File: config.mk
export PLATFORM = ihp-sg13g2
export DESIGN_NAME = pipeline_hazard_ctrl
export DESIGN_NICKNAME = d
export VERILOG_FILES = /design/src/rtl/hazard_pkg.sv /design/src/rtl/hz_sat_counter.sv /design/src/rtl/pipeline_hazard_ctrl.sv
export SDC_FILE = /design/constraint.sdc
export NUM_CORES = 1
export LEC_CHECK = 0
export BUFFER_PORTS_ARGS = -buffer_cell sg13g2_buf_2
export CAP_MARGIN = 10
export CORE_UTILIZATION = 42
export CTS_CLUSTER_SIZE = 5
export DETAILED_ROUTE_END_ITERATION = 10
export HOLD_SLACK_MARGIN = 0.08
export PLACE_DENSITY = 0.66
export SLEW_MARGIN = 5
export SYNTH_ARGS = -nofsm -noshare
export SYNTH_HDL_FRONTEND = slang
export SYNTH_SLANG_ARGS = --single-unit
export TNS_END_PERCENT = 30
File: constraint.sdc
create_clock -name CLK -period 2.4 [get_ports CLK]
set_clock_uncertainty 0.1 [all_clocks]
set_input_delay 0.24 -clock CLK [delete_from_list [all_inputs] [get_ports CLK]]
set_output_delay 0.24 -clock CLK [all_outputs]
set_load 0.01 [all_outputs]
File: src/rtl/hazard_pkg.sv
// Shared types for the pipeline hazard controller: FSM state encoding and register-index type.
package hazard_pkg;

    localparam int REGW_DEF = 5;

    typedef logic [REGW_DEF-1:0] regbits_t;

    typedef enum logic {
        RUN    = 1'b0,
        DSTALL = 1'b1
    } hz_state_t;

endpackage

File: src/rtl/hz_sat_counter.sv
// Up-counter that saturates at MAX; synchronous clear has priority over increment.
module hz_sat_counter #(
    parameter int          W   = 16,
    parameter int unsigned MAX = 65535
) (
    input  logic         CLK,
    input  logic         nRST,
    input  logic         inc,
    input  logic         clr,
    output logic [W-1:0] cnt,
    output logic         at_max
);

    logic [W-1:0] r_cnt;

    assign cnt    = r_cnt;
    assign at_max = (r_cnt == W'(MAX));

    // Counter register: clear, saturating increment, or hold.
    always_ff @(posedge CLK or negedge nRST) begin
        if (!nRST) begin
            r_cnt <= '0;
        end else if (clr) begin
            r_cnt <= '0;
        end else if (inc && !at_max) begin
            r_cnt <= r_cnt + W'(1);
        end else begin
            r_cnt <= r_cnt;
        end
    end

endmodule

File: src/rtl/pipeline_hazard_ctrl.sv
// Hazard/stall controller: D-miss freeze with held redirects, load-use interlock,
// I-miss bubbles, redirect squash, saturating stall counter and sticky stall watchdog.
module pipeline_hazard_ctrl #(
    parameter int NLATCH    = 4,
    parameter int REDIR_LAT = 2,
    parameter int MEM_LAT   = 2,
    parameter int REGW      = 5,
    parameter int CNTW      = 16,
    parameter int TIMEOUT   = 1024
) (
    input  logic              CLK,
    input  logic              nRST,
    input  logic              ihit,
    input  logic              dhit,
    input  logic              mem_dREN,
    input  logic              mem_dWEN,
    input  logic              ex_memread,
    input  logic [REGW-1:0]   ex_rd,
    input  logic [REGW-1:0]   id_rs,
    input  logic [REGW-1:0]   id_rt,
    input  logic              redirect,
    output logic              pc_wen,
    output logic [NLATCH-1:0] latch_wen,
    output logic [NLATCH-1:0] latch_flush,
    output logic              redir_take,
    output logic [CNTW-1:0]   stall_cnt,
    output logic              hz_timeout
);

    import hazard_pkg::*;

    localparam int WDW = $clog2(TIMEOUT + 1);
    localparam logic [NLATCH-1:0] ALL_LAT     = {NLATCH{1'b1}};
    localparam logic [NLATCH-1:0] SQUASH_MASK = NLATCH'((64'd1 << REDIR_LAT) - 64'd1);
    localparam logic [NLATCH-1:0] IF_LAT      = NLATCH'(32'd1);
    localparam logic [NLATCH-1:0] BUBBLE_LAT  = NLATCH'(32'd2);

    // The memory-stage latch must exist and the squash window must fit in the pipe.
    if (MEM_LAT >= NLATCH || REDIR_LAT > NLATCH || NLATCH < 2) begin : g_bad_params
        $error("pipeline_hazard_ctrl: inconsistent latch parameters");
    end

    hz_state_t         r_state;
    hz_state_t         w_state_nxt;
    logic              r_pend;
    logic              w_pend_nxt;
    logic              r_timeout;
    logic              w_dmiss;
    logic              w_luse;
    logic              w_pc_wen;
    logic              w_redir_take;
    logic [NLATCH-1:0] w_wen;
    logic [NLATCH-1:0] w_flush;
    logic              w_stall;
    logic              w_stall_sat;
    logic [WDW-1:0]    w_wd_cnt;
    logic              w_wd_at_max;
    logic              w_unused;

    assign w_dmiss = (mem_dREN | mem_dWEN) & ~dhit;
    assign w_luse  = ex_memread & (ex_rd != '0) & ((ex_rd == id_rs) | (ex_rd == id_rt));
    assign w_stall = ~w_pc_wen;

    // Next-state and priority decode into PC and latch controls.
    always_comb begin
        w_state_nxt  = r_state;
        w_pend_nxt   = r_pend;
        w_pc_wen     = 1'b1;
        w_redir_take = 1'b0;
        w_wen        = ALL_LAT;
        w_flush      = '0;
        case (r_state)
            RUN: begin
                if (w_dmiss) begin
                    w_pc_wen    = 1'b0;
                    w_wen       = '0;
                    w_state_nxt = DSTALL;
                    w_pend_nxt  = r_pend | redirect;
                end else if (redirect) begin
                    w_redir_take = 1'b1;
                    w_flush      = SQUASH_MASK;
                end else if (w_luse) begin
                    w_pc_wen = 1'b0;
                    w_wen    = ALL_LAT & ~IF_LAT;
                    w_flush  = BUBBLE_LAT;
                end else if (!ihit) begin
                    w_pc_wen = 1'b0;
                    w_flush  = IF_LAT;
                end else begin
                    w_pc_wen = 1'b1;
                end
            end
            DSTALL: begin
                if (!dhit) begin
                    w_pc_wen   = 1'b0;
                    w_wen      = '0;
                    w_pend_nxt = r_pend | redirect;
                end else begin
                    // Data returns: everything advances; a held redirect squashes now.
                    w_state_nxt = RUN;
                    w_pend_nxt  = 1'b0;
                    if (r_pend | redirect) begin
                        w_redir_take = 1'b1;
                        w_flush      = SQUASH_MASK;
                    end else begin
                        w_flush = '0;
                    end
                end
            end
            default: begin
                w_pc_wen    = 1'b0;
                w_wen       = '0;
                w_state_nxt = RUN;
                w_pend_nxt  = 1'b0;
            end
        endcase
    end

    // Outputs are forced to a safe bubble-everything pattern while reset is held.
    always_comb begin
        if (!nRST) begin
            pc_wen      = 1'b0;
            latch_wen   = '0;
            latch_flush = ALL_LAT;
            redir_take  = 1'b0;
        end else begin
            pc_wen      = w_pc_wen;
            latch_wen   = w_wen;
            latch_flush = w_flush;
            redir_take  = w_redir_take;
        end
    end

    // FSM state, held-redirect flag and sticky watchdog flag.
    always_ff @(posedge CLK or negedge nRST) begin
        if (!nRST) begin
            r_state   <= RUN;
            r_pend    <= 1'b0;
            r_timeout <= 1'b0;
        end else begin
            r_state   <= w_state_nxt;
            r_pend    <= w_pend_nxt;
            r_timeout <= r_timeout | w_wd_at_max;
        end
    end

    hz_sat_counter #(
        .W   (CNTW),
        .MAX ((1 << CNTW) - 1)
    ) u_stall_cnt (
        .CLK    (CLK),
        .nRST   (nRST),
        .inc    (w_stall),
        .clr    (1'b0),
        .cnt    (stall_cnt),
        .at_max (w_stall_sat)
    );

    // Watchdog run length restarts whenever the PC advances.
    hz_sat_counter #(
        .W   (WDW),
        .MAX (TIMEOUT)
    ) u_watchdog (
        .CLK    (CLK),
        .nRST   (nRST),
        .inc    (w_stall),
        .clr    (~w_stall),
        .cnt    (w_wd_cnt),
        .at_max (w_wd_at_max)
    );

    assign hz_timeout = r_timeout | w_wd_at_max;
    assign w_unused   = ^{w_stall_sat, w_wd_cnt};

endmodule

==> flow_summary.ini, run 1 <==
[logic_synthesis]
synth_ff_type = dfrbpq_1
synth_top_area_frac = 0.510
ys_warn_count = 1
synth_seq_cells = 30
syn_nets = 186
syn_avg_cell_area_um2 = 17.7
synth_area_leaders = dfrbpq_1 (51%), xnor2_1 (9.1%), xor2_1 (7.6%)
netlist.top_cell.by_area = dfrbpq_1
synthCells = 163
syn-cell-area_um2 = 2880
synth_cell_types = 28
yosysSeqAreaShare = 0.510

[timing]
fin_setup_tns_ns = 0
fin_ws_ns = 0.734
drv_slew = 0
drv_fanout = 0
max_freq_mhz = 600
setup_viol = 0
relSlewSlack = 0.889
rsz0062_at_grt = no
worst_pin_slew_ns = 0.278
fin_crit_ns = 1.67
whs_ns = 0.123
fin_crit_sh = 0.694
hold_violations = 0

[global_route]
track_usage = 0.0572
grt_antenna_before_repair = 0
grt_max_degree = 9
grt_pass1_wl_um = 8670
grt_pass1_vias = 1362
grt_remaining_overflow = 0

[cts]
clock_latency_ns = 0.22
cts_buffers = 9
clkTransAtPathRegs_ns = 0.04
cts.sinks = 30
h-tree-depth = 3
cts_hold_buf = 0
cts_setup_buffers = 0
cts_resized = 0
tritoncts = done
cts_root_buf = buf_4
clock_path_buffers = 2

[die]
dieWidth_um = 118
core_area_um2 = 6550
taps = 0
num_rows = 21
pin_count = 50
die-area_um2 = 13900
die_y_um = 118
initial_core_util = 0.440

[setup_path]
ff2ff_setup_slack_ns = 0.75
crit_type = flop to primary output
crit_required_ns = 2.06
cp-start-kind = flop
cpMostUsedCell = nor2_1
crit_family = simple AND/OR/NAND/NOR gates
cp_max_fo = 8
critPathArrivalTime_ns = 1.33
r2r_cells = 7
critPathSlowestCell = dfrbpq_1
cp.depth = 7
worst-path-buf-inv = 2
critical-path-max-stage-delay_ns = 0.23
rr_endpoint = u_stall_cnt.cnt[6]
timing.rr.start = u_stall_cnt.cnt[0]
path_cells = nor3_1, nor2_1, nor2_1, o21ai_1, buf_1, nor2_1, buf_2
cp-startpoint = r_state
crit_end = pc_wen
end_kind = primary output

[layout]
fillCellCount = 378
multiInputGateArea_um2 = 1290
finalNetCount = 246
n_antenna_cell = 0
layout.area.seq_um2 = 1470
syn2layout_area_growth_pct = 19.2
layout-drive-gt1-share = 0.265
fin_cells = 223

[route]
ant_nets = 0
wirelength_um = 5310
viasPerCell = 5.73
vias = 1277
dr_wl_metal4_um = 96
dr_wl_metal3_um = 2200
post-route-drc-count = 0
post_drt_wl_per_cell_um = 23.8
drtIter0Drc = 64
drt-metal2-wl_um = 3020
dr.pass1.iters = 4

[power]
total_power_mw = 1.24
p_leak_nw = 212
powerDensity_nw_per_um2 = 360
irDropWorstVdd_mv = 3.12

[job]
max_cap_viol_count = 0

[place]
dp_hpwl_um = 4290
place_ws_ns = 0.720
dp_cells = 212
portBuffers = 49
place_congestion = 0.589

[worst_hold_path]
worstHoldStart = dhit
min_path_type = primary input to flop

[outcome]
status = complete, no violations
## Yosys cell counts, types with 2 or more instances
master	instances
dfrbpq_1	30
nor2_1	23
xnor2_1	18
xor2_1	15
nand3_1	10
nand4_1	9
and2_1	6
inv_1	6
nand2_1	6
o21ai_1	6
nor3_1	5
buf_1	4
and4_1	3
nor4_1	3
a22oi_1	2
and3_1	2
buf_4	2
mux2_1	2
nand2b_1	2
## metal layers
layer,track usage,up-vias,part of all wire
Metal3,0.0820,23,0.41
Metal2,0.156,563,0.57
Metal5,0,-,0
Metal4,0,0,0.018
Metal1,-,691,-
## worst register-to-register path, stage delays in order (launching register included)
cell and delay (ns):
dfrbpq_1 0.23, and4_1 0.19, and4_1 0.18, and2_2 0.15, nand4_1 0.28, buf_1 0.20, nand4_1 0.09, xnor2_1 0.10
## stage by stage
stage / area, um2 / util
detailed placement: 3290 / 0.502
global route: 3430 / 0.524
finish: 3430 / 0.524
floorplan: 2880 / -
CTS: 3430 / 0.524
global placement: 3290 / 0.502
## worst min path at each step
| stage | end | slack [ns] | cells after the start |
|---|---|---|---|
| 6_report | r_state | 0.12 | 2 |
| 5_1_grt | r_state | 0.11 | 2 |
| 4_1_cts | r_state | 0.11 | 2 |
| 3_5_place_dp | u_stall_cnt.cnt[11] | 0.19 | 1 |
| 3_3_place_gp | u_stall_cnt.cnt[3] | 0.18 | 1 |
| 2_1_floorplan | r_pend | 0.18 | 2 |
## final cells by class
type / count / area share
inverters: 6 / 0.00951
clock inverters: 2 / 0.00317
clock buffers: 9 / 0.0380
multi-input cells: 119 / 0.375
flip-flops and latches: 30 / 0.428
repair buffers: 57 / 0.146
## power breakdown
group | switching, mW | total (mW) | internal, mW
Clock | 0.114 | 0.253 | 0.139
Combinational | 0.0836 | 0.176 | 0.0923
Sequential | 0.0431 | 0.809 | 0.766
## cells by family (layout without fill, tap and decap cells)
logic type	Yosys count	after routing	share of synthesized area
simple gates	74	74	0.234
flops	30	30	0.510
buf+inv	14	74	0.0428
compound gates	10	10	0.0340
mux	2	2	0.0126
xor+xnor	33	33	0.166
## layout by cell type, fill, tap and decap left out
| cell type | n |
|---|---|
| buf_1 | 8 |
| mux2_1 | 2 |
| o21ai_1 | 6 |
| nor4_1 | 3 |
| nand4_1 | 9 |
| and2_2 | 1 |
| or4_1 | 1 |
| nor2_1 | 23 |
| xor2_1 | 15 |
| buf_2 | 49 |
| nand2_1 | 6 |
| nand2b_1 | 2 |
| dfrbpq_1 | 30 |
| inv_1 | 8 |
| nand3_1 | 10 |
| and2_1 | 6 |
| nor2b_1 | 1 |
| nor3_1 | 5 |
| xnor2_1 | 18 |
| and4_1 | 3 |
| buf_4 | 9 |
| or2_1 | 1 |
| a22oi_1 | 2 |
| a21o_1 | 1 |
| or3_1 | 1 |
| and3_1 | 2 |
| a21oi_1 | 1 |
## flip-flops by register name (all words and copies together), names as in the netlist
signal,count
u_stall_cnt.cnt,16
u_watchdog.cnt,11
r_pend,1
r_state,1
r_timeout,1
No activity file was read; power rests on OpenSTA's default activity.
==> inputs of run 2 (changes only) <==
--- a/config.mk
+++ b/config.mk
@@ -11,7 +11,7 @@
 export CTS_CLUSTER_SIZE = 5
 export DETAILED_ROUTE_END_ITERATION = 10
 export HOLD_SLACK_MARGIN = 0.08
-export PLACE_DENSITY = 0.66
+export PLACE_DENSITY = 0.69
 export SLEW_MARGIN = 5
 export SYNTH_ARGS = -nofsm -noshare
 export SYNTH_HDL_FRONTEND = slang
==> constraint.sdc (replaced) <==
create_clock -name CLK -period 1.5 [get_ports CLK]
set_clock_uncertainty 0.1 [all_clocks]
set_input_delay 0.15 -clock CLK [delete_from_list [all_inputs] [get_ports CLK]]
set_output_delay 0.15 -clock CLK [all_outputs]
set_load 0.01 [all_outputs]
==> flow_summary.ini, run 2 (synthesis results as in run 1) <==
[timing]
max_freq_mhz = 705
drv_slew = 0
worst_pin_slew_ns = 0.204
hold_violations = 0
fin_crit_sh = 0.945
fin_crit_ns = 1.42
setup_viol = 0
relSlewSlack = 0.919
fin_ws_ns = 0.0822
drv_fanout = 0

[route]
vias = 1323
dr_wl_metal3_um = 2130
post_drt_wl_per_cell_um = 22.3
dr.max_layer_used = Metal4
drtIter0Drc = 38
dr.pass1.iters = 4
wirelength_um = 5260
viasPerCell = 5.61
ant_nets = 0
drt-metal2-wl_um = 3040
post-route-drc-count = 0
dr_wl_metal4_um = 87

[place]
dp_cells = 222
place_area_um2 = 3390
dp_hpwl_um = 4100
place_congestion = 0.561
place_ws_ns = 0.0465
portBuffers = 49

[outcome]
status = complete, no violations

[global_route]
grt_remaining_overflow = 0
grt_max_degree = 9
grt_antenna_before_repair = 0
track_usage = 0.0544
grt_pass1_vias = 1339
grt_pass1_wl_um = 8290

[cts]
clock_latency_ns = 0.21
tritoncts = done
h-tree-depth = 3
cts_buffers = 9
cts_root_buf = buf_4
clkTransAtPathRegs_ns = 0.04
clock_path_buffers = 2
cts.sinks = 30

[layout]
fin_util = 0.546
n_antenna_cell = 0
final_cell_mix = buf_2 (54), dfrbpq_1 (30), nor2_1 (23)
fin_cells = 236
fin_area_um2 = 3580
final_common_cell = buf_2
largest_reg_flops = 16
syn2layout_area_growth_pct = 24.2
layout-drive-gt1-share = 0.280
fillCellCount = 380
finalNetCount = 259

[power]
p_leak_nw = 203
powerDensity_nw_per_um2 = 562
irDropWorstVdd_mv = 3.93

[setup_path]
crit_required_ns = 1.49
end_kind = flop
cp_max_fo = 8
cp-start-kind = flop
crit_type = flop to flop
critPathArrivalTime_ns = 1.40

[die]
core_area_um2 = 6550
die_y_um = 118
taps = 0
pin_count = 50
dieWidth_um = 118
num_rows = 21
initial_core_util = 0.440
die-area_um2 = 13900

[job]
max_cap_viol_count = 0

[worst_hold_path]
min_path_type = primary input to async pin
run 2: cell types whose count changed in the layout (fill, tap and decap cells not counted), sizes merged:
| cell | change |
|---|---|
| buf | +11 |
| dlygate4sd3 | +2 |
run 2: layout make-up:
| type | instances | area (um2) | share of cell area |
|---|---|---|---|
| Multi-Input combinational cell | 119 | 1300 | 0.362 |
| Timing Repair Buffer | 70 | 640 | 0.179 |
| Inverter | 6 | 32.7 | 0.00912 |
| Clock inverter | 2 | 10.9 | 0.00304 |
| Sequential cell | 30 | 1470 | 0.411 |
| Clock buffer | 9 | 131 | 0.0365 |
run 2: power breakdown:
group          internal, mW  total [mW]  switching [mW]
clock                 0.223       0.406           0.184
sequential             1.23        1.28          0.0545
combinational         0.171       0.327           0.156
total                  1.62        2.01           0.394
run 2: routing by layer:
layer   global-route usage  vias up
Metal5                   0        -
Metal4                   0        0
Metal3              0.0807       25
Metal2               0.145      580
Metal1                   -      718
run 2: repair_timing:
item,in CTS,in global routing
hold endpoints to repair,2,0
hold buffers,2,0
endpoints found under the setup margin,0,13
setup buffers,0,1
resized for setup,0,2
run 2: metrics by stage:
step / setup TNS [ns] / power (mW) / hold WS (ns)
6_report: 0 / 2.01 / 0.0958
2_1_floorplan: 0 / 1.44 / 0.134
3_3_place_gp: 0 / 1.61 / 0.181
3_5_place_dp: 0 / 1.62 / 0.184
5_1_grt: -0.0244 / 2.11 / 0.0855
4_1_cts: 0 / 2.03 / 0.0952
run 2: worst max-delay path, stage by stage (launching register included):
cell and delay [ns]:
dfrbpq_1 0.21, and4_1 0.17, and4_1 0.17, and2_2 0.11, nand4_1 0.13, buf_2 0.12
buf_2 0.11, nand3_1 0.07, xnor2_1 0.09
run 2: worst paths after layout:
kind / cells after the start / slack [ns] / startpoint / end
setup / recovery: 8 / 0.08 / u_stall_cnt.cnt[1] / u_stall_cnt.cnt[5]
max in group asynchronous: 3 / 0.85 / nRST / r_pend
min in group CLK: 3 / 0.11 / mem_dWEN / r_state
setup reg to reg: 8 / 0.08 / u_stall_cnt.cnt[1] / u_stall_cnt.cnt[5]
hold / removal: 1 / 0.1 / nRST / u_stall_cnt.cnt[13]
hold reg to reg: 1 / 0.19 / r_timeout / r_timeout
